==> src/rtl/alu_pkg.sv <==
// Shared op-class, funct and ALU op-code definitions
// for the issue/ALU slice.
package alu_pkg;

  typedef enum logic [1:0] {
    CLS_ADD   = 2'b00,
    CLS_SUB   = 2'b01,
    CLS_RTYPE = 2'b10,
    CLS_RSVD  = 2'b11
  } op_class_e;

  localparam logic [5:0] FUNCT_ADD = 6'b100000;
  localparam logic [5:0] FUNCT_SUB = 6'b100010;
  localparam logic [5:0] FUNCT_AND = 6'b100100;
  localparam logic [5:0] FUNCT_OR  = 6'b100101;
  localparam logic [5:0] FUNCT_NOR = 6'b100111;
  localparam logic [5:0] FUNCT_SLT = 6'b101010;

  typedef enum logic [3:0] {
    ALU_AND     = 4'b0000,
    ALU_OR      = 4'b0001,
    ALU_ADD     = 4'b0010,
    ALU_SUB     = 4'b0110,
    ALU_SLT     = 4'b0111,
    ALU_NOR     = 4'b1100,
    ALU_ILLEGAL = 4'b1111
  } alu_op_e;

endpackage

==> src/rtl/alu.sv <==
// Combinational ALU: logic ops, add/sub with signed
// overflow, signed set-less-than.
module alu
  import alu_pkg::*;
#(
  parameter int DWIDTH = 32
) (
  input  alu_op_e           op,
  input  logic [DWIDTH-1:0] a,
  input  logic [DWIDTH-1:0] b,
  output logic [DWIDTH-1:0] rd,
  output logic              zero,
  output logic              overflow
);

  localparam int M = DWIDTH - 1;

  logic [DWIDTH-1:0] sum;
  logic [DWIDTH-1:0] diff;
  logic              lt;

  assign sum  = a + b;
  assign diff = a - b;
  assign lt   = $signed(a) < $signed(b);

  always_comb begin
    rd       = '0;
    overflow = 1'b0;
    unique case (op)
      ALU_AND: rd = a & b;
      ALU_OR:  rd = a | b;
      ALU_NOR: rd = ~(a | b);
      ALU_SLT: rd = {{M{1'b0}}, lt};
      ALU_ADD: begin
        rd       = sum;
        overflow = (a[M] == b[M]) &&
                   (sum[M] != a[M]);
      end
      ALU_SUB: begin
        rd       = diff;
        overflow = (a[M] != b[M]) &&
                   (diff[M] != a[M]);
      end
      default: rd = '0;
    endcase
    // an illegal op never reports zero
    zero = (op != ALU_ILLEGAL) && (rd == '0);
  end

endmodule

==> src/rtl/alu_ctrl.sv <==
// Decodes op class + funct into the 4-bit ALU op
// and an illegal flag.
module alu_ctrl
  import alu_pkg::*;
(
  input  logic [1:0] op_class,
  input  logic [5:0] funct,
  output alu_op_e    op,
  output logic       illegal
);

  alu_op_e rop;

  always_comb begin
    rop = ALU_ILLEGAL;
    unique case (funct)
      FUNCT_ADD: rop = ALU_ADD;
      FUNCT_SUB: rop = ALU_SUB;
      FUNCT_AND: rop = ALU_AND;
      FUNCT_OR:  rop = ALU_OR;
      FUNCT_NOR: rop = ALU_NOR;
      FUNCT_SLT: rop = ALU_SLT;
      default:   rop = ALU_ILLEGAL;
    endcase
  end

  always_comb begin
    op = ALU_ILLEGAL;
    unique case (1'b1)
      op_class == CLS_ADD:   op = ALU_ADD;
      op_class == CLS_SUB:   op = ALU_SUB;
      op_class == CLS_RTYPE: op = rop;
      default:               op = ALU_ILLEGAL;
    endcase
    illegal = (op == ALU_ILLEGAL);
  end

endmodule

==> src/rtl/alu_issue.sv <==
// Two-stage issue (E) / writeback (W) wrapper around
// alu with valid/ready on both sides.
module alu_issue
  import alu_pkg::*;
#(
  parameter int DWIDTH = 32,
  parameter int TAGW   = 5
) (
  input  logic              clk,
  input  logic              rst,
  input  logic              in_valid,
  output logic              in_ready,
  input  logic [1:0]        in_alu_op_class,
  input  logic [5:0]        in_funct,
  input  logic [DWIDTH-1:0] in_a,
  input  logic [DWIDTH-1:0] in_b,
  input  logic [TAGW-1:0]   in_tag,
  output logic              out_valid,
  input  logic              out_ready,
  output logic [DWIDTH-1:0] out_result,
  output logic              out_zero,
  output logic              out_ovf,
  output logic              out_illegal,
  output logic [TAGW-1:0]   out_tag,
  output logic              ovf_sticky,
  input  logic              ovf_clr,
  output logic [15:0]       done_cnt
);

  logic              e_valid;
  alu_op_e           e_op;
  logic [DWIDTH-1:0] e_a;
  logic [DWIDTH-1:0] e_b;
  logic [TAGW-1:0]   e_tag;
  logic              e_illegal;

  alu_op_e           d_op;
  logic              d_illegal;
  logic [DWIDTH-1:0] x_rd;
  logic              x_zero;
  logic              x_ovf;

  logic e_load;
  logic w_load;
  logic deliver;

  assign in_ready = !e_valid || !out_valid ||
                    out_ready;
  assign e_load   = in_valid && in_ready;
  assign w_load   = e_valid &&
                    (!out_valid || out_ready);
  assign deliver  = out_valid && out_ready;

  alu_ctrl u_ctrl (
    .op_class (in_alu_op_class),
    .funct    (in_funct),
    .op       (d_op),
    .illegal  (d_illegal)
  );

  alu #(.DWIDTH(DWIDTH)) u_alu (
    .op       (e_op),
    .a        (e_a),
    .b        (e_b),
    .rd       (x_rd),
    .zero     (x_zero),
    .overflow (x_ovf)
  );

  always_ff @(posedge clk) begin
    if (rst) begin
      e_valid   <= 1'b0;
      e_op      <= ALU_AND;
      e_a       <= '0;
      e_b       <= '0;
      e_tag     <= '0;
      e_illegal <= 1'b0;
    end else if (e_load) begin
      e_valid   <= 1'b1;
      e_op      <= d_op;
      e_a       <= in_a;
      e_b       <= in_b;
      e_tag     <= in_tag;
      e_illegal <= d_illegal;
    end else if (w_load) begin
      e_valid   <= 1'b0;
    end
  end

  always_ff @(posedge clk) begin
    if (rst) begin
      out_valid   <= 1'b0;
      out_result  <= '0;
      out_zero    <= 1'b0;
      out_ovf     <= 1'b0;
      out_illegal <= 1'b0;
      out_tag     <= '0;
    end else if (w_load) begin
      out_valid   <= 1'b1;
      out_result  <= x_rd;
      out_zero    <= x_zero;
      out_ovf     <= x_ovf && !e_illegal;
      out_illegal <= e_illegal;
      out_tag     <= e_tag;
    end else if (out_ready) begin
      out_valid   <= 1'b0;
    end
  end

  // a delivered overflow beats a same-cycle clear
  always_ff @(posedge clk) begin
    if (rst) begin
      ovf_sticky <= 1'b0;
      done_cnt   <= '0;
    end else begin
      if (deliver && out_ovf) begin
        ovf_sticky <= 1'b1;
      end else if (ovf_clr) begin
        ovf_sticky <= 1'b0;
      end
      if (deliver) begin
        done_cnt <= done_cnt + 16'd1;
      end
    end
  end

endmodule

==> config.mk <==
export PLATFORM = asap7
export DESIGN_NAME = alu_issue
export DESIGN_NICKNAME = d
export VERILOG_FILES = /design/src/rtl/alu_pkg.sv /design/src/rtl/alu.sv /design/src/rtl/alu_ctrl.sv /design/src/rtl/alu_issue.sv
export SDC_FILE = /design/constraint.sdc
export NUM_CORES = 1
export LEC_CHECK = 0
export ABC_AREA = 1
export BUFFER_PORTS_ARGS = -buffer_cell BUFx4_ASAP7_75t_R
export CAP_MARGIN = 30
export CORE_ASPECT_RATIO = 1.2
export CORE_MARGIN = 1.2
export CORE_UTILIZATION = 30
export CORNER = BC
export CTS_CLUSTER_SIZE = 8
export DETAILED_ROUTE_END_ITERATION = 16
export HOLD_SLACK_MARGIN = 3.0
export PLACE_DENSITY_LB_ADDON = 0.1
export SYNTH_ARGS = -nofsm -noshare
export SYNTH_HDL_FRONTEND = slang
export SYNTH_SLANG_ARGS = --single-unit
==> constraint.sdc <==
# times in ps, capacitances in fF
create_clock -name clk -period 430 [get_ports clk]
set_input_delay 86 -clock clk [delete_from_list [all_inputs] [get_ports clk]]
set_output_delay 86 -clock clk [all_outputs]
set_load 2 [all_outputs]
==> asap7_excerpts/config.mk <==
# From asap7/config.mk (excerpt)
# A value set with ?= is a default, which the design's own settings replace.
export DONT_USE_CELLS          = *x1p*_ASAP7* *xp*_ASAP7*
export DONT_USE_CELLS          += SDF* ICG*
export MIN_ROUTING_LAYER       ?= M2
export MIN_CLK_ROUTING_LAYER   ?= M4
export MAX_ROUTING_LAYER       ?= M7
==> asap7_excerpts/tech.lef <==
# From asap7/lef/asap7_tech_1x_201209.lef (excerpt)
LAYER M1
  TYPE ROUTING ;
  DIRECTION VERTICAL ;
  PITCH 0.036 ;
  WIDTH 0.018 ;
END M1
LAYER M2
  TYPE ROUTING ;
  DIRECTION HORIZONTAL ;
  WIDTH 0.018 ;
  PITCH 0.045 0.036 ;
END M2
LAYER M3
  TYPE ROUTING ;
  DIRECTION VERTICAL ;
  PITCH 0.036 ;
  WIDTH 0.018 ;
END M3
LAYER M4
  TYPE ROUTING ;
  DIRECTION HORIZONTAL ;
  PITCH 0.048 ;
  WIDTH 0.024 ;
END M4
LAYER M5
  TYPE ROUTING ;
  DIRECTION VERTICAL ;
  PITCH 0.048 ;
  WIDTH 0.024 ;
END M5
LAYER M6
  TYPE ROUTING ;
  DIRECTION HORIZONTAL ;
  PITCH 0.064 ;
  WIDTH 0.032 ;
END M6
LAYER M7
  TYPE ROUTING ;
  DIRECTION VERTICAL ;
  PITCH 0.064 ;
  WIDTH 0.032 ;
  TYPE ROUTING ;
  DIRECTION VERTICAL ;
END M7
# From asap7/lef/asap7sc7p5t_28_R_1x_220121a.lef (excerpt)
SITE asap7sc7p5t
  CLASS CORE ;
  SIZE 0.054 BY 0.270 ;
END asap7sc7p5t
==> asap7_excerpts/setRC.tcl <==
# From asap7/setRC.tcl (excerpt)
# Resistance in kohm and capacitance in fF, per um of wire. Final timing uses extracted values instead.
set_layer_rc -layer M2 -resistance 4.62311E-02 -capacitance 1.84542E-01
set_layer_rc -layer M3 -resistance 3.63251E-02 -capacitance 1.53955E-01
set_layer_rc -layer M4 -resistance 2.03083E-02 -capacitance 1.89434E-01
set_layer_rc -layer M5 -resistance 1.93005E-02 -capacitance 1.71593E-01
set_layer_rc -layer M6 -resistance 1.18619E-02 -capacitance 1.76146E-01
set_layer_rc -layer M7 -resistance 1.25311E-02 -capacitance 1.47030E-01
set_wire_rc -signal -resistance 3.23151E-02 -capacitance 1.73323E-01
set_wire_rc -clock -resistance 5.13971E-02 -capacitance 1.44549E-01
==> asap7_excerpts/cells.lib <==
/* An excerpt, not the whole library; the values are those that the flow read. It holds, for a
   selection of cell families, the type with the most instances after synthesis of run 1. It also
   covers part of the worst setup path after layout of run 1. Delay tables are given for some arcs
   of that path. Where several tables fit an arc's edges, the slowest sets its delay; tables that
   set no delay on this path are left out. All files have the units and conditions of the first.
   Other cells, attributes and tables are omitted. */
/* asap7/lib/NLDM/asap7sc7p5t_AO_RVT_FF_nldm_211120.lib.gz */
library (asap7sc7p5t_AO_RVT_FF_nldm_211120) {
  delay_model : table_lookup;
  capacitive_load_unit (1,ff);
  leakage_power_unit : "1pW";
  time_unit : "1ps";
  voltage_unit : "1V";
  nom_temperature : 0;
  nom_voltage : 0.77;
  operating_conditions (PVT_0P77V_0C) {
    process : 1;
    temperature : 0;
    voltage : 0.77;
  }
  lu_table_template (delay_template_7x7_x1) {
    variable_1 : input_net_transition;
    variable_2 : total_output_net_capacitance;
  }
  cell (AOI21x1_ASAP7_75t_R) {
    area : 0.11664;
    leakage_power () {
      value : 80.7926;
    }
    pin (Y) {
      direction : output;
      function : "(!A1 * !B) + (!A2 * !B)";
      timing () {
        related_pin : "A2";
        timing_sense : negative_unate;
        timing_type : combinational;
        cell_fall (delay_template_7x7_x1) {
          index_1 ("5, 10, 20, 40, 80, 160, 320");
          index_2 ("0.36, 0.72, 1.44, 2.88, 5.76, 11.52, 23.04");
          values ( \
            "5.28739, 6.04325, 7.53782, 10.4532, 16.2292, 27.7124, 50.6482", \
            "6.09042, 6.92913, 8.51255, 11.4528, 17.2284, 28.7081, 51.6415", \
            "7.27869, 8.257, 10.0469, 13.3079, 19.2672, 30.7599, 53.7138", \
            "8.80713, 10.0276, 12.2812, 16.0728, 22.8223, 34.6304, 57.8211", \
            "10.6259, 12.1806, 15.0858, 19.9442, 28.0086, 41.7777, 65.9898", \
            "12.4408, 14.5163, 18.3379, 24.6605, 35.0639, 52.0002, 79.5006", \
            "13.6855, 16.3585, 21.3921, 29.8121, 43.5337, 65.3478, 99.3846" \
          );
        }
      }
    }
    pin (A1) {
      direction : input;
      capacitance : 1.23979;
      rise_capacitance : 1.22328;
      fall_capacitance : 1.23979;
    }
    pin (A2) {
      direction : input;
      capacitance : 1.08977;
      rise_capacitance : 1.08884;
      fall_capacitance : 1.08977;
    }
    pin (B) {
      direction : input;
      capacitance : 1.24162;
      rise_capacitance : 1.24162;
      fall_capacitance : 1.23913;
    }
  }
}
/* asap7/lib/NLDM/asap7sc7p5t_INVBUF_RVT_FF_nldm_220122.lib.gz */
library (asap7sc7p5t_INVBUF_RVT_FF_nldm_211120) {
  cell (INVx1_ASAP7_75t_R) {
    area : 0.04374;
    leakage_power () {
      value : 32.6162;
    }
    pin (Y) {
      direction : output;
      function : "!A";
    }
    pin (A) {
      direction : input;
      capacitance : 0.683716;
      rise_capacitance : 0.683678;
      fall_capacitance : 0.683716;
    }
  }
}
/* asap7/lib/NLDM/asap7sc7p5t_OA_RVT_FF_nldm_211120.lib.gz */
library (asap7sc7p5t_OA_RVT_FF_nldm_211120) {
  lu_table_template (delay_template_7x7_x1) {
    variable_1 : input_net_transition;
    variable_2 : total_output_net_capacitance;
  }
  cell (OA21x2_ASAP7_75t_R) {
    area : 0.10206;
    leakage_power () {
      value : 118.393;
    }
    pin (Y) {
      direction : output;
      function : "(A1 * B) + (A2 * B)";
    }
    pin (A1) {
      direction : input;
      capacitance : 0.618357;
      rise_capacitance : 0.61012;
      fall_capacitance : 0.618357;
    }
    pin (A2) {
      direction : input;
      capacitance : 0.64849;
      rise_capacitance : 0.64849;
      fall_capacitance : 0.648421;
    }
    pin (B) {
      direction : input;
      capacitance : 0.636321;
      rise_capacitance : 0.636321;
      fall_capacitance : 0.629252;
    }
  }
  cell (OAI21x1_ASAP7_75t_R) {
    area : 0.11664;
    pin (Y) {
      direction : output;
      function : "(!A1 * !A2) + (!B)";
      timing () {
        related_pin : "B";
        timing_sense : negative_unate;
        timing_type : combinational;
        when : "(!A1 * A2)";
        cell_fall (delay_template_7x7_x1) {
          index_1 ("5, 10, 20, 40, 80, 160, 320");
          index_2 ("0.72, 1.44, 2.88, 5.76, 11.52, 23.04, 46.08");
          values ( \
            "6.41503, 7.94793, 10.8912, 16.7177, 28.2227, 51.147, 97.0031", \
            "7.78411, 9.36725, 12.2977, 18.1639, 29.6751, 52.5956, 98.4508", \
            "9.66994, 11.7389, 15.2334, 21.1872, 32.652, 55.5896, 101.466", \
            "12.1052, 14.8063, 19.3571, 26.8192, 38.8282, 61.7045, 107.501", \
            "15.1958, 18.5703, 24.6103, 34.2527, 49.8587, 74.4561, 119.809", \
            "19.0765, 23.6156, 31.3625, 44.044, 64.2325, 95.8091, 145.462", \
            "23.9002, 29.6323, 39.6863, 56.1053, 82.5741, 124.173, 187.561" \
          );
        }
      }
    }
    pin (A1) {
      direction : input;
      capacitance : 1.23921;
      rise_capacitance : 1.23921;
      fall_capacitance : 1.22492;
    }
    pin (A2) {
      direction : input;
      capacitance : 1.07892;
      rise_capacitance : 1.07761;
      fall_capacitance : 1.07892;
    }
    pin (B) {
      direction : input;
      capacitance : 1.37889;
      rise_capacitance : 1.37827;
      fall_capacitance : 1.37889;
    }
  }
}
/* asap7/lib/NLDM/asap7sc7p5t_SIMPLE_RVT_FF_nldm_211120.lib.gz */
library (asap7sc7p5t_SIMPLE_RVT_FF_nldm_250407) {
  cell (NOR2x1_ASAP7_75t_R) {
    area : 0.08748;
    cell_leakage_power : 45.8729;
    leakage_power () {
      value : 45.8729;
    }
    pin (Y) {
      direction : output;
      function : "(!A * !B)";
    }
    pin (A) {
      direction : input;
      capacitance : 1.08944;
      rise_capacitance : 1.05275;
      fall_capacitance : 1.08944;
    }
    pin (B) {
      direction : input;
      capacitance : 1.10419;
      rise_capacitance : 1.10419;
      fall_capacitance : 1.10223;
    }
  }
}
# --- Word-level counts from Yosys, hierarchy flattened ---
# Index checks and enable logic that the tools add are counted.
# W data, S select, Z words.
totals:
  ff_bits: 133
  in_bits: 82
  out_inout_bits: 59
  wordCells: 70
classes:
  addsub: 3
  order_cmp: 1
  eq_ne: 19
  muxes: 10
  bitwise_logic: 3
  reduce_logical: 20
ops:
  columns: ["cell", "count"]
  rows:
  - ["$pmux W32 S6", 1]
  - ["$eq A6 B6 Y1 const B", 6]
  - ["$add A32 B32 Y32", 1]
  - ["$and A32 B32 Y32", 1]
  - ["$logic_not A32 Y1", 1]
  - ["$lt A32 B32 Y1", 1]
  - ["$not A32 Y32", 1]
  - ["$or A32 B32 Y32", 1]
  - ["$sub A32 B32 Y32", 1]
  - ["$pmux W4 S6", 1]
  - ["$add A16 B1 Y16 const B", 1]
  - ["$pmux W4 S3", 1]
  - ["$eq A4 B3 Y1 const B", 2]
  - ["$eq A4 B4 Y1 const B", 2]
  - ["$logic_and A1 B1 Y1", 8]
  - ["$mux W1", 6]
  - ["$reduce_bool A2 Y1", 3]
  - ["$eq A4 B1 Y1 const B", 1]
  - ["$eq A4 B2 Y1 const B", 1]
  - ["$logic_not A4 Y1", 1]
  - ["$ne A4 B4 Y1 const B", 1]
  - ["$logic_not A1 Y1", 3]
  - ["$logic_or A1 B1 Y1", 3]
  - ["$ne A1 B1 Y1", 3]
  - ["5 further kinds", 5]

# --- Logic depth before layout (Yosys ltp) ---
# Gate-level depths: netlist of run 1.
logic_depth:
  word_depth: 5
  mapped_depth: 19
  ltp_nobuf: 18

# --- By module ---
# A second synthesis of run 1 with hierarchy kept.
unflattened:
  hier_cells: 1725
  area_unflattened_um2: 185.020
modules_own_cells:
  columns: ["mod", "instances", "cells_per_inst", "area_per_inst_um2", "seq_area_each_um2"]
  rows:
  - ["alu", 1, 993, 95.586, 0.000]
  - ["alu_issue", 1, 697, 85.935, 38.783]
  - ["alu_ctrl", 1, 35, 3.499, 0.000]

# --- Worst setup path before layout of run 1 ---
# No wires, ideal clock.
synth_timing:
  path_kind: "reg-to-reg"
  from: "register e_b[1]"
  to: "register out_zero"
  setup_time_ps: 11.6
  arrival_ps: 299.9
  required_time_ps: 418.4
  setup_slack_ps: 118.6
  path_stages_with_launch: 18
  n_path_buf: 0
  synth_period_minus_slack_ps: 311.4
  path_cell_list: "DFFHQNx1 -> INVx1 -> FAx1 -> INVx1 -> NAND2x2 -> OAI21x1 -> AOI21x1 -> OAI21x1 -> AOI21x1 -> OAI21x1 -> AOI21x1 -> OAI21x1 -> NAND2x1 -> NOR2x1 -> NAND2x2 -> NOR2x1 -> NAND3x1 -> AOI21x1"
synth_between:
  elab_chain_len: 5
  elab_cells_between_ends: 9
  classes_between: "add/sub: 2; order compare: 1; mux: 1; bitwise: 3; reduce/logical: 2"
synth_lines:
  columns: ["item", "line_no", "text"]
  rows:
  - ["from (decl)", "alu_issue.sv:33", "logic [DWIDTH-1:0] e_b;"]
  - ["from (signal assigned)", "alu_issue.sv:82", "e_b <= in_b;"]
  - ["branches (longest 2 deep; another with $sub A32 B32 Y32)", null, null]
  - ["$pmux W32 S6 *", "alu.sv:29", "unique case (op)"]
  - ["$logic_not A32 Y1 *", "alu.sv:47", "zero = (op != ALU_ILLEGAL) && (rd == '0);"]
  - ["$logic_and A1 B1 Y1 *", "alu.sv:47", null]
  - ["to (signal assigned)", "alu_issue.sv:101", "out_zero <= x_zero;"]
  - ["to (decl)", "alu_issue.sv:21", "output logic out_zero,"]
# Every way passes the cells marked *.
# A chain may end at the register's enable or synchronous reset.

# --- Worst setup path after layout of run 1 ---
# Same ends and word-level chain as after synthesis.

# --- The excerpt's cells in the synthesized netlist of run 1 ---
synth_cells_by_type:
  columns: ["lib_cell", "count", "area_um2"]
  rows:
  - ["INVx1", 229, 10.016]
  - ["NOR2x1", 187, 16.359]
  - ["OA21x2", 179, 18.269]
  - ["AOI21x1", 154, 17.963]
  - ["OAI21x1", 93, 10.848]
  - ["other types (36)", 718, 97.613]
  - ["all cells", 1560, 171.067]

# --- Cell delays on the worst setup path of the routed design of run 1 ---
# Extracted parasitics: loads include the wires, and delays are computed at the effective capacitance, not at the whole load.
layout_path_start:
  path_kind: "reg-to-reg"
  launch_clock_arrival_ps: 66.3
layout_arcs:
  columns: ["lib_cell", "pins", "edges", "input_wire_delay_ps", "in_slew_ps", "load_cap_fF", "arc_delay_ps"]
  rows:
  - ["DFFHQNx1", "CLK->QN", "rise->rise", 0.0, 9.9, 4.90, 50.3]
  - ["INVx1", "A->Y", "rise->fall", 0.3, 38.6, 6.20, 27.7]
  - ["FAx1", "B->CON", "fall->rise", 0.5, 38.2, 2.25, 32.9]
  - ["INVx1", "A->Y", "rise->fall", 0.3, 44.6, 2.09, 16.0]
  - ["NAND2x2", "A->Y", "fall->rise", 0.2, 20.8, 2.70, 14.5]
  - ["OAI21x1", "A2->Y", "rise->fall", 0.2, 15.9, 5.15, 16.8]
  - ["AOI21x1", "A2->Y", "fall->rise", 1.1, 29.7, 3.90, 21.1]
  - ["OAI21x1", "A2->Y", "rise->fall", 0.6, 30.8, 5.07, 19.3]
  - ["AOI21x1", "A2->Y", "fall->rise", 0.9, 30.3, 4.66, 23.3]
  - ["OAI21x1", "A2->Y", "rise->fall", 0.6, 35.2, 2.42, 14.3]
  - ["AOI21x1", "A2->Y", "fall->rise", 0.2, 19.0, 1.40, 12.4]
  - ["OAI21x1", "B->Y", "rise->fall", 0.1, 21.6, 1.13, 11.1]
  - ["NAND2x1", "A->Y", "fall->rise", 0.1, 13.0, 1.88, 13.6]
  - ["NOR2x1", "B->Y", "rise->fall", 0.1, 17.1, 2.08, 12.4]
  - ["NAND2x2", "A->Y", "fall->rise", 0.2, 17.0, 1.11, 10.8]
  - ["NOR2x1", "A->Y", "rise->fall", 0.1, 10.9, 1.91, 11.6]
  - ["NAND3x1", "A->Y", "fall->rise", 0.3, 14.5, 1.17, 11.3]
  - ["AOI21x1", "A2->Y", "rise->fall", 0.1, 18.4, 0.69, 8.0]
layout_capture:
  arrival_ps: 399.4
  required_time_ps: 485.8
  setup_slack_ps: 86.4

==> PnR_summary.wiki, run 1 <==
{| class="wikitable"
! Metric !! Value
|-
| Run status || completed
|-
| Clock insertion delay at the later pin of the skew report || 69 ps
|-
| Worst Setup Path Type || reg2reg
|-
| Final total power || 1.917 mW
|-
| Syn avg cell area || 0.1097 um^2
|-
| Number of failing setup endpoints in the final timing report || 0
|-
| Post-route non-filler standard cell count || 1874
|-
| Average vias per placed instance || 7.118
|-
| Startpoint type of the worst setup path || register
|-
| Count of vias placed by the detailed router || 13.34k
|-
| Die Outline Area || 691.0 um^2
|-
| Sequential area share after synthesis || 22.67%
|-
| Seq cells post-synth || 133
|-
| Area added between synthesis and finish || 14.05%
|-
| Final critical-path share of the clock period || 79.90%
|-
| Crit path time final || 343.6 ps
|-
| Worst EP arrival || 399 ps
|-
| Total DRC errors in the routed layout || 0
|-
| Peak clock frequency supported by timing || 2.910 GHz
|-
| Antenna cells || 0
|-
| Standard cell with the maximum stage delay on the critical path || DFFHQNx1_ASAP7_75t_R
|-
| Number of pins exceeding their max-slew limit in the final report || 0
|-
| Kind of path behind the tightest hold check || in2reg
|-
| Routed length on M2 || 2138 um
|-
| Site Rows || 96
|-
| Leading register cell type out of synthesis || DFFHQNx1_ASAP7_75t_R
|-
| Y dimension of the die || 28.56 um
|-
| Master cell of the clock root buffer || BUFx8_ASAP7_75t_R
|-
| Worst ir drop on vdd || 0.004801 V
|-
| Leakage power || 128.1 nW
|-
| Number of distinct library cells after synthesis || 41
|-
| TritonCTS buffer count || 17
|-
| Fraction of final layout cells sized beyond drive strength 1 || 33.00%
|-
| Overall routing resource usage || 8.654%
|-
| Post-layout nets || 1753
|-
| Worst stage delay on the critical path || 50 ps
|-
| Post-synthesis cell count || 1560
|-
| First DRT Iteration DRCs || 234
|-
| DR WL M3 || 2305 um
|-
| Final hold viol count || 0
|-
| Number of antenna-violating nets in the routed design || 0
|-
| Critical Path Sink Type || register
|-
| Grt ovf || 0
|-
| Buffers on Ports || 140
|-
| Post-route design area || 195.1 um^2
|-
| Total Negative Setup Slacks || 0 ps
|-
| Maximum root-to-sink buffer count || 2
|-
| Final WL || 4947 um
|-
| Placeable Area || 562.7 um^2
|-
| Placed standard-cell area || 187.1 um^2
|-
| Total iterations of the first detailed-routing run || 4
|-
| Post-CTS setup repair buffer count || 0
|-
| Sequential cell area || 38.78 um^2
|-
| Post-Synthesis Cell Area || 171.1 um^2
|-
| Detailed-routed wire length on M4 || 414 um
|-
| Die width || 24.20 um
|-
| Clock transition at path regs || 12 ps
|-
| Setup clock skew after layout || 14.21 ps
|-
| Maximum fanout along the worst path || 5
|-
| Global-route wire length before repair || 7269 um
|-
| Crit-path cells || INVx1 > FAx1 > INVx1 > NAND2x2 > OAI21x1 > AOI21x1 > OAI21x1 > AOI21x1 > OAI21x1 > AOI21x1 > OAI21x1 > NAND2x1 > NOR2x1 > NAND2x2 > NOR2x1 > NAND3x1 > AOI21x1
|-
| Pin count of the biggest net entering global routing || 50
|-
| Slew at the pin closest to its max-slew limit || 124.9 ps
|-
| Worst slew margin relative to its limit || 60.98%
|-
| Post-synthesis async set-or-reset flop share || 0%
|-
| Initial Utilization || 30.40%
|-
| Number of inserted filler cells in the final layout || 2933
|-
| H-tree levels || 4
|-
| CP required || 486 ps
|-
| Vias in the first global route || 12.14k
|-
| Cts repair resizes || 0
|-
| Area used by multi-input combinational logic || 116.0 um^2
|-
| Routed WL per cell || 2.640 um
|-
| Boundary pin count || 141
|-
| Synthesized netlist net count || 1644
|-
| RSZ-0062 raised after global routing || false
|-
| Total power divided by cell area || 9826 nW/um^2
|-
| Max-cap violations || 0
|-
| Number of cells after detailed placement || 1842
|-
| CTS tree || done
|-
| Number of warnings reported in the yosys synthesis log || 1
|-
| Core occupancy in the finished layout || 34.68%
|-
| Sinks on Clock Net || 133
|-
| Cts-stage hold buffer count || 0
|-
| Last weighted congestion value of the routability-driven placer || 0.5683
|-
| Detailed-placement wirelength estimate || 4106 um
|}
==> placed cells by master, fill, tap and decap left out, drive strengths merged <==
master	Yosys	routed
INV	238	246
NOR2	191	191
BUF	70	182
OA21	179	179
NAND2	159	159
AOI21	154	154
DFFHQN	133	133
OAI21	93	93
AO21	93	93
AND2	79	79
XOR2	29	29
AND3	28	28
OA211	19	19
NAND3	16	16
OR2	14	14
XNOR2	14	14
AO221	12	12
AO32	10	10
MAJ	5	5
AOI22	4	4
NOR3	4	4
AOI211	3	3
OR4	3	3
AND4	2	2
AOI221	2	2
OR3	2	2
FA	2	2
CKINVDC	0	2
OA22	1	1
AND5	1	1
==> synthesized netlist by cell type (27+ instances only) <==
cell | number | area, um^2
AO21x1_ASAP7_75t_R | 93 | 8.136
INVx1_ASAP7_75t_R | 229 | 10.02
OA21x2_ASAP7_75t_R | 179 | 18.27
DFFHQNx1_ASAP7_75t_R | 133 | 38.78
OAI21x1_ASAP7_75t_R | 93 | 10.85
NAND2x1_ASAP7_75t_R | 151 | 13.21
AND2x2_ASAP7_75t_R | 77 | 6.736
BUFx2_ASAP7_75t_R | 51 | 3.718
AND3x1_ASAP7_75t_R | 27 | 2.362
XOR2x2_ASAP7_75t_R | 29 | 4.651
NOR2x1_ASAP7_75t_R | 187 | 16.36
AOI21x1_ASAP7_75t_R | 154 | 17.96
==> path summary, 6_finish.rpt <==
| check | end | cells after the start | from | slack (ps) |
|---|---|---|---|---|
| max reg2reg | out_zero$_SDFFE_PP0P_ | 17 | e_b[1]$_SDFFE_PP0P_ | 86 |
| max | out_zero$_SDFFE_PP0P_ | 17 | e_b[1]$_SDFFE_PP0P_ | 86 |
| min | e_b[23]$_SDFFE_PP0P_ | 2 | in_b[23] | 36 |
| min reg2reg | out_tag[4]$_SDFFE_PP0P_ | 1 | out_tag[4]$_SDFFE_PP0P_ | 37 |
==> metrics by stage <==
stage               setup slack, ps  hold slack (ps)
floorplan                     118.6            35.13
global placement              92.17            36.52
detailed placement            89.54            37.60
CTS                           87.17            35.18
global route                  74.66            33.71
finish                        86.41            36.30
==> per-layer routing <==
| metal | vias to the layer above | part of all wire, % | GRT usage [%] |
|---|---|---|---|
| M7 | - | 0 | 0 |
| M6 | 0 | 0 | 0 |
| M5 | 0 | 1.8 | 2.029 |
| M4 | 76 | 8.4 | 3.248 |
| M3 | 560 | 47 | 16.50 |
| M2 | 7396 | 43 | 20.50 |
| M1 | 5308 | - | - |
==> flip-flops by register name (all words and copies together), names as in the netlist <==
register / flops
e_illegal: 1
out_tag: 5
e_a: 32
e_op: 4
out_ovf: 1
e_tag: 5
e_valid: 1
ovf_sticky: 1
out_zero: 1
out_illegal: 1
e_b: 32
done_cnt: 16
out_valid: 1
out_result: 32
==> worst max-delay path, delay by kind of cell (launching register included) <==
family	cells	cell delay, ps
flip-flops	1	50
AND/OR/NAND/NOR	6	74
AO/OA/AOI/OAI	8	126
buffers and inverters	2	44
adder cells (fa/ha/maj)	1	33
==> power breakdown <==
group / total, mW / leakage, nW / switching, mW / internal (mW)
registers: 0.540 / 21.5 / 0.0379 / 0.502
clock network: 0.719 / 7.37 / 0.260 / 0.459
logic: 0.659 / 99.2 / 0.387 / 0.271
total: 1.92 / 128 / 0.685 / 1.23
==> kinds of logic (layout without fill, tap and decap cells) <==
logic type / after synthesis / in the layout / synth area share, %
compound gates: 570 / 570 / 36.25
fa+ha+maj: 7 / 7 / 0.6222
simple gates: 499 / 499 / 26.92
xor+xnor: 43 / 43 / 4.040
buf+inv: 308 / 430 / 9.503
flops: 133 / 133 / 22.67
==> area by class of cell <==
cell class	instances	share of cell area [%]
clock buffer	22	3.363
clock inverter	10	0.7174
inverter	238	5.425
multi-input combinational	1119	59.47
sequential	133	19.88
tap	192	2.870
timing repair buffer	160	8.280
(Power assumes the default switching activity.)
==> run 2: changes to the inputs <==
clock period = 290 ps   (was 430 ps; I/O delays follow)
==> PnR_summary.wiki, run 2 (synthesized netlist as in run 1, its figures left out) <==
{| class="wikitable"
! Metric !! Value
|-
| Worst slew margin relative to its limit || 61.28% (was 60.98%)
|-
| Leakage power || 152.9 nW (was 128.1 nW)
|-
| Worst-case register-to-register setup slack || -14 ps (was 86 ps)
|-
| Count of vias placed by the detailed router || 14.28k (was 13.34k)
|-
| Post-layout nets || 2014 (was 1753)
|-
| CP required || 342 ps (was 486 ps)
|-
| Number of antenna-violating nets in the routed design || 0 (unchanged)
|-
| Antenna cells || 0 (unchanged)
|-
| First DRT Iteration DRCs || 197 (was 234)
|-
| Placeable Area || 562.7 um^2 (unchanged)
|-
| Die Outline Area || 691.0 um^2 (unchanged)
|-
| Worst ir drop on vdd || 0.006387 V (was 0.004801 V)
|-
| Slew at the pin closest to its max-slew limit || 123.9 ps (was 124.9 ps)
|-
| Clock insertion delay at the later pin of the skew report || 64 ps (was 69 ps)
|-
| Largest registers || e_a: 32 flops, e_b: 32 flops, out_result: 32 flops (unchanged)
|-
| Number of failing setup endpoints in the final timing report || 1 (was 0)
|-
| Peak clock frequency supported by timing || 3.291 GHz (was 2.910 GHz)
|-
| TritonCTS buffer count || 17 (unchanged)
|-
| Average vias per placed instance || 6.690 (was 7.118)
|-
| Y dimension of the die || 28.56 um (unchanged)
|-
| Flop pwr share || 25.3% (was 28.2%)
|-
| Number of pins exceeding their max-slew limit in the final report || 0 (unchanged)
|-
| Site Rows || 96 (unchanged)
|-
| Maximum root-to-sink buffer count || 2 (unchanged)
|-
| Violations in the final reports || setup timing
|-
| Master cell of the clock root buffer || BUFx8_ASAP7_75t_R (unchanged)
|-
| Final hold viol count || 0 (unchanged)
|-
| Total iterations of the first detailed-routing run || 4 (unchanged)
|-
| Startpoint type of the worst setup path || register (unchanged)
|-
| Grt ovf || 0 (unchanged)
|-
| Sinks on Clock Net || 133 (unchanged)
|-
| Worst Setup Path Type || reg2reg (unchanged)
|-
| Final WL || 5084 um (was 4947 um)
|-
| Dpl ws || -18.88 ps (was 89.54 ps)
|-
| Buffers on Ports || 140 (unchanged)
|-
| Internal power component || 2.013 mW (was 1.232 mW)
|-
| Die width || 24.20 um (unchanged)
|-
| Most used cells in the layout excluding fill and tap cells || BUFx3_ASAP7_75t_R, INVx1_ASAP7_75t_R, NOR2x1_ASAP7_75t_R, OA21x2_ASAP7_75t_R, AOI21x1_ASAP7_75t_R (was INVx1_ASAP7_75t_R, NOR2x1_ASAP7_75t_R, OA21x2_ASAP7_75t_R, AOI21x1_ASAP7_75t_R, NAND2x1_ASAP7_75t_R)
|-
| CTS tree || done (unchanged)
|-
| Clock transition at path regs || 10 ps (was 12 ps)
|-
| Maximum fanout along the worst path || 4 (was 5)
|-
| Switching Fraction || 34.57% (was 35.75%)
|-
| Clk pwr share || 35.3% (was 37.5%)
|-
| Number of inserted filler cells in the final layout || 2933 (unchanged)
|-
| Last weighted congestion value of the routability-driven placer || 0.5667 (was 0.5683)
|-
| Core occupancy in the finished layout || 38.93% (was 34.68%)
|-
| Fraction of final layout cells sized beyond drive strength 1 || 42.43% (was 33.00%)
|-
| Detailed-placement wirelength estimate || 4282 um (was 4106 um)
|-
| Crit path time final || 303.9 ps (was 343.6 ps)
|-
| Total DRC errors in the routed layout || 0 (unchanged)
|-
| Area added between synthesis and finish || 28.06% (was 14.05%)
|-
| Worst setup margin || -13.85 ps (was 86.41 ps)
|-
| Most frequent standard cell in the layout excluding fill and tap cells || BUFx3_ASAP7_75t_R (was INVx1_ASAP7_75t_R)
|-
| Total Negative Setup Slacks || -13.85 ps (was 0 ps)
|-
| Run status || finished with violations (was completed)
|-
| H-tree levels || 4 (unchanged)
|-
| Final critical-path share of the clock period || 104.8% (was 79.90%)
|-
| Pin count of the biggest net entering global routing || 51 (was 50)
|-
| Critical Path Sink Type || register (unchanged)
|-
| Total power divided by cell area || 14040 nW/um^2 (was 9826 nW/um^2)
|-
| Global-route wire length before repair || 7586 um (was 7269 um)
|-
| Net Switching || 1.064 mW (was 0.6853 mW)
|-
| Overall routing resource usage || 8.948% (was 8.654%)
|-
| Setup clock skew after layout || 7.289 ps (was 14.21 ps)
|-
| Initial Utilization || 30.40% (unchanged)
|-
| Kind of path behind the tightest hold check || in2reg (unchanged)
|-
| Boundary pin count || 141 (unchanged)
|-
| Gate power share || 39.4% (was 34.4%)
|-
| Max-cap violations || 0 (unchanged)
|-
| Routed WL per cell || 2.382 um (was 2.640 um)
|-
| RSZ-0062 raised after global routing || true (was false)
|-
| Final total power || 3.077 mW (was 1.917 mW)
|-
| Worst EP arrival || 356 ps (was 399 ps)
|-
| Vias in the first global route || 13.05k (was 12.14k)
|}
-- run 2: routing by layer --
| metal | routed length [um] | up-vias | part of all wire [%] | global-route usage, % |
|---|---|---|---|---|
| M5 | 87 | 2 | 1.7 | 1.836 |
| M6 | 0 | 0 | 0 | 0 |
| M7 | 0 | - | 0 | 0 |
| M4 | 375 | 67 | 7.4 | 3.148 |
| M2 | 2292 | 7869 | 45 | 21.92 |
| M1 | - | 5829 | - | - |
| M3 | 2329 | 509 | 46 | 16.82 |
-- run 2: final timing paths --
kind	start	to	cells after the start
worst min-delay path	rst	e_op[0]$_SDFFE_PP0P_	2
worst max register to register	e_b[0]$_SDFFE_PP0P_	out_zero$_SDFFE_PP0P_	18
worst min register to register	out_tag[4]$_SDFFE_PP0P_	out_tag[4]$_SDFFE_PP0P_	1
worst max-delay path	e_b[0]$_SDFFE_PP0P_	out_zero$_SDFFE_PP0P_	18
-- run 2: cell type report --
| cell class | count | area [um^2] | area share (%) |
|---|---|---|---|
| Clock buffer | 21 | 6.692 | 3.055 |
| Tap cell | 192 | 5.599 | 2.556 |
| Inverter | 238 | 10.64 | 4.859 |
| Sequential cell | 133 | 38.81 | 17.72 |
| Multi-Input combinational cell | 1119 | 116.2 | 53.04 |
| Clock inverter | 10 | 1.196 | 0.5458 |
| Timing Repair Buffer | 421 | 39.92 | 18.22 |
-- run 2: metrics by stage --
stage,cells,cell area [um^2],hold slack [ps]
3_5_place_dp,2096,210.3,36.43
5_1_grt,2134,219.1,8.603
4_1_cts,2128,218.3,7.617
6_report,2134,219.1,13.50
2_1_floorplan,1560,171.1,35.13
3_3_place_gp,2096,210.3,36.53
-- run 2: repair_timing --
action	CTS	global route
resized for setup	1	7
setup buffers	1	6
hold buffers	0	0
setup endpoints to repair	2	9
pin swaps	3	15
-- run 2: power by group through the flow --
stage | registers, mW | clock network [mW] | logic (mW)
floorplan | 0.798 | 0 | 0.836
global placement | 0.797 | 0 | 1.21
detailed placement | 0.797 | 0 | 1.21
CTS | 0.779 | 1.10 | 1.21
global route | 0.781 | 1.13 | 1.27
finish | 0.778 | 1.08 | 1.21
-- run 2: worst max-delay path, cell delays in order, from the launching register on --
cell,delay [ps]
DFFHQNx1_ASAP7_75t_R,37
BUFx3_ASAP7_75t_R,16
NOR2x1_ASAP7_75t_R,12
FAx1_ASAP7_75t_R,21
INVx1_ASAP7_75t_R,16
NAND2x2_ASAP7_75t_R,8
OAI21x1_ASAP7_75t_R,18
AOI21x1_ASAP7_75t_R,13
OAI21x1_ASAP7_75t_R,19
AOI21x1_ASAP7_75t_R,21
BUFx3_ASAP7_75t_R,19
NOR2x1_ASAP7_75t_R,8
OAI21x1_ASAP7_75t_R,8
NAND2x1_ASAP7_75t_R,14
NOR2x1_ASAP7_75t_R,10
NAND2x1_ASAP7_75t_R,12
NOR3x1_ASAP7_75t_R,14
NAND3x1_ASAP7_75t_R,14
AOI21x1_ASAP7_75t_R,8
==> run 3: changes to the inputs <==
PLACE_DENSITY_LB_ADDON = 0.3   (was 0.1)
==> PnR_summary.wiki, run 3 (synthesized netlist as in run 1, its figures left out) <==
{| class="wikitable"
! Metric !! Value
|-
| Total power divided by cell area || 14070 nW/um^2 (was 14040 nW/um^2)
|-
| Total iterations of the first detailed-routing run || 4 (unchanged)
|-
| Site Rows || 96 (unchanged)
|-
| RSZ-0062 raised after global routing || true (unchanged)
|-
| Number of pins exceeding their max-slew limit in the final report || 0 (unchanged)
|-
| Maximum root-to-sink buffer count || 2 (unchanged)
|-
| Antenna cells || 0 (unchanged)
|-
| Kind of path behind the tightest hold check || in2reg (unchanged)
|-
| Clock transition at path regs || 13 ps (was 10 ps)
|-
| Detailed-routed wire length on M4 || 417 um (was 375 um)
|-
| Cts-stage hold buffer count || 0 (unchanged)
|-
| Slew at the pin closest to its max-slew limit || 140.1 ps (was 123.9 ps)
|-
| Boundary pin count || 141 (unchanged)
|-
| Switching Fraction || 34.42% (was 34.57%)
|-
| Y dimension of the die || 28.56 um (unchanged)
|-
| Setup clock skew after layout || 5.233 ps (was 7.289 ps)
|-
| Placed standard-cell area || 206.7 um^2 (was 210.3 um^2)
|-
| Final WL || 4736 um (was 5084 um)
|-
| First DRT Iteration DRCs || 189 (was 197)
|-
| Critical Path Sink Type || register (unchanged)
|-
| Net Switching || 1.046 mW (was 1.064 mW)
|-
| Run status || finished with violations (unchanged)
|-
| Leakage power || 149.4 nW (was 152.9 nW)
|-
| Flop pwr share || 25.6% (was 25.3%)
|-
| Fraction of final layout cells sized beyond drive strength 1 || 41.32% (was 42.43%)
|-
| Post-route design area || 216.0 um^2 (was 219.1 um^2)
|-
| Clk pwr share || 35.6% (was 35.3%)
|-
| Largest registers || e_a: 32 flops, e_b: 32 flops, out_result: 32 flops (unchanged)
|-
| Post-layout nets || 1978 (was 2014)
|-
| Detailed-placement wirelength estimate || 3990 um (was 4282 um)
|-
| Grt ovf || 0 (unchanged)
|-
| Startpoint type of the worst setup path || register (unchanged)
|-
| Global-route wire length before repair || 7158 um (was 7586 um)
|-
| Number of inserted filler cells in the final layout || 2847 (was 2933)
|-
| Pin count of the biggest net entering global routing || 50 (was 51)
|-
| Crit path time final || 299.6 ps (was 303.9 ps)
|-
| Internal power component || 1.992 mW (was 2.013 mW)
|-
| Worst setup margin || -9.560 ps (was -13.85 ps)
|-
| TritonCTS buffer count || 17 (unchanged)
|-
| Worst ir drop on vdd || 0.006759 V (was 0.006387 V)
|-
| Worst Setup Path Type || reg2reg (unchanged)
|-
| Sinks on Clock Net || 133 (unchanged)
|-
| CTS tree || done (unchanged)
|-
| Clock insertion delay at the later pin of the skew report || 62 ps (was 64 ps)
|-
| DR WL M3 || 2286 um (was 2329 um)
|-
| Total Negative Setup Slacks || -9.560 ps (was -13.85 ps)
|-
| Master cell of the clock root buffer || BUFx8_ASAP7_75t_R (unchanged)
|-
| H-tree levels || 4 (unchanged)
|-
| Overall routing resource usage || 8.261% (was 8.948%)
|-
| Vias in the first global route || 13.08k (was 13.05k)
|-
| Placeable Area || 562.7 um^2 (unchanged)
|-
| Die Outline Area || 691.0 um^2 (unchanged)
|-
| Die width || 24.20 um (unchanged)
|-
| Most frequent standard cell in the layout excluding fill and tap cells || BUFx3_ASAP7_75t_R (unchanged)
|-
| Average vias per placed instance || 6.793 (was 6.690)
|-
| Peak clock frequency supported by timing || 3.338 GHz (was 3.291 GHz)
|-
| Final hold viol count || 0 (unchanged)
|-
| Area added between synthesis and finish || 26.24% (was 28.06%)
|-
| Number of antenna-violating nets in the routed design || 0 (unchanged)
|-
| CP required || 344 ps (was 342 ps)
|-
| Worst slew margin relative to its limit || 56.22% (was 61.28%)
|-
| Routed length on M2 || 1939 um (was 2292 um)
|-
| Count of vias placed by the detailed router || 14.26k (was 14.28k)
|-
| Max-cap violations || 0 (unchanged)
|-
| Worst EP arrival || 354 ps (was 356 ps)
|-
| Violations in the final reports || setup timing (unchanged)
|-
| Buffers on Ports || 140 (unchanged)
|-
| Gate power share || 38.8% (was 39.4%)
|-
| Total DRC errors in the routed layout || 0 (unchanged)
|-
| Last weighted congestion value of the routability-driven placer || 0.5808 (was 0.5667)
|-
| Routed WL per cell || 2.256 um (was 2.382 um)
|-
| Final critical-path share of the clock period || 103.3% (was 104.8%)
|-
| Maximum fanout along the worst path || 3 (was 4)
|-
| Number of failing setup endpoints in the final timing report || 1 (unchanged)
|-
| Most used cells in the layout excluding fill and tap cells || BUFx3_ASAP7_75t_R, INVx1_ASAP7_75t_R, NOR2x1_ASAP7_75t_R, OA21x2_ASAP7_75t_R, AOI21x1_ASAP7_75t_R (unchanged)
|-
| Initial Utilization || 30.40% (unchanged)
|}
-- run 3: cell count changes in the layout (fill, tap and decap cells not counted), sizes merged --
cell and delta:
BUF -33, INV -3, CKINVDC +1
-- run 3: repair_timing --
| action | CTS | global route |
|---|---|---|
| setup endpoints to repair | 1 | 5 |
| gates resized for setup | 0 | 8 |
| setup buffers | 1 | 7 |
| pin swaps | 2 | 10 |
-- run 3: layout make-up --
| cell class | count | area (um^2) | share of cell area [%] |
|---|---|---|---|
| sequential | 133 | 38.78 | 17.96 |
| multi-input combinational | 1119 | 116.4 | 53.89 |
| clock buffer | 24 | 6.867 | 3.180 |
| tap | 192 | 5.599 | 2.592 |
| timing repair buffer | 385 | 36.42 | 16.86 |
| clock inverter | 8 | 1.298 | 0.6009 |
| inverter | 238 | 10.61 | 4.915 |
-- run 3: critical path, cell delays in order, from the launching register on --
cell and delay, ps:
DFFHQNx1_ASAP7_75t_R 39, INVx1_ASAP7_75t_R 11, NAND2x1_ASAP7_75t_R 11, INVx1_ASAP7_75t_R 10
FAx1_ASAP7_75t_R 25, OAI21x1_ASAP7_75t_R 18, OAI21x1_ASAP7_75t_R 21, AOI21x1_ASAP7_75t_R 14
OAI21x1_ASAP7_75t_R 15, AOI21x1_ASAP7_75t_R 17, XOR2x2_ASAP7_75t_R 29, AOI21x1_ASAP7_75t_R 8
NAND2x1_ASAP7_75t_R 14, NOR2x1_ASAP7_75t_R 10, NAND2x1_ASAP7_75t_R 12, NOR3x1_ASAP7_75t_R 14
NAND3x1_ASAP7_75t_R 14, AOI21x1_ASAP7_75t_R 8
-- run 3: power groups by stage --
stage	Sequential, mW	Clock [mW]	Combinational (mW)
6_report	0.776	1.08	1.18
5_1_grt	0.779	1.12	1.23
4_1_cts	0.777	1.10	1.17
3_5_place_dp	0.796	0	1.17
3_3_place_gp	0.795	0	1.17
2_1_floorplan	0.798	0	0.836
-- run 3: layer usage --
metal | share of wire [%] | GRT usage [%] | vias up
M2 | 41 | 19.17 | 7739
M6 | 0 | 0 | 0
M3 | 48 | 16.55 | 666
M7 | 0 | 0 | -
M1 | - | - | 5758
M5 | 1.9 | 1.796 | 0
M4 | 8.8 | 2.608 | 95
-- run 3: worst paths after layout --
kind	slack, ps	cells after the start	to	startpoint
setup / recovery	-10	17	out_zero$_SDFFE_PP0P_	e_b[0]$_SDFFE_PP0P_
hold / removal	15	2	e_b[7]$_SDFFE_PP0P_	in_b[7]
setup reg to reg	-10	17	out_zero$_SDFFE_PP0P_	e_b[0]$_SDFFE_PP0P_
hold reg to reg	37	1	out_tag[4]$_SDFFE_PP0P_	out_tag[4]$_SDFFE_PP0P_
-- run 3: per-stage QoR --
stage | cells | util (%) | hold slack [ps] | worst slack, ps | power (mW)
2_1_floorplan | 1560 | - | 35.13 | -16.27 | 1.633
5_1_grt | 2099 | 38.38 | 11.27 | -22.50 | 3.128
3_5_place_dp | 2059 | 36.73 | 37.20 | -15.45 | 1.967
3_3_place_gp | 2059 | 36.73 | 36.57 | -13.24 | 1.961
6_report | 2099 | 38.38 | 15.43 | -9.560 | 3.038
4_1_cts | 2092 | 38.20 | 10.59 | -13.20 | 3.047
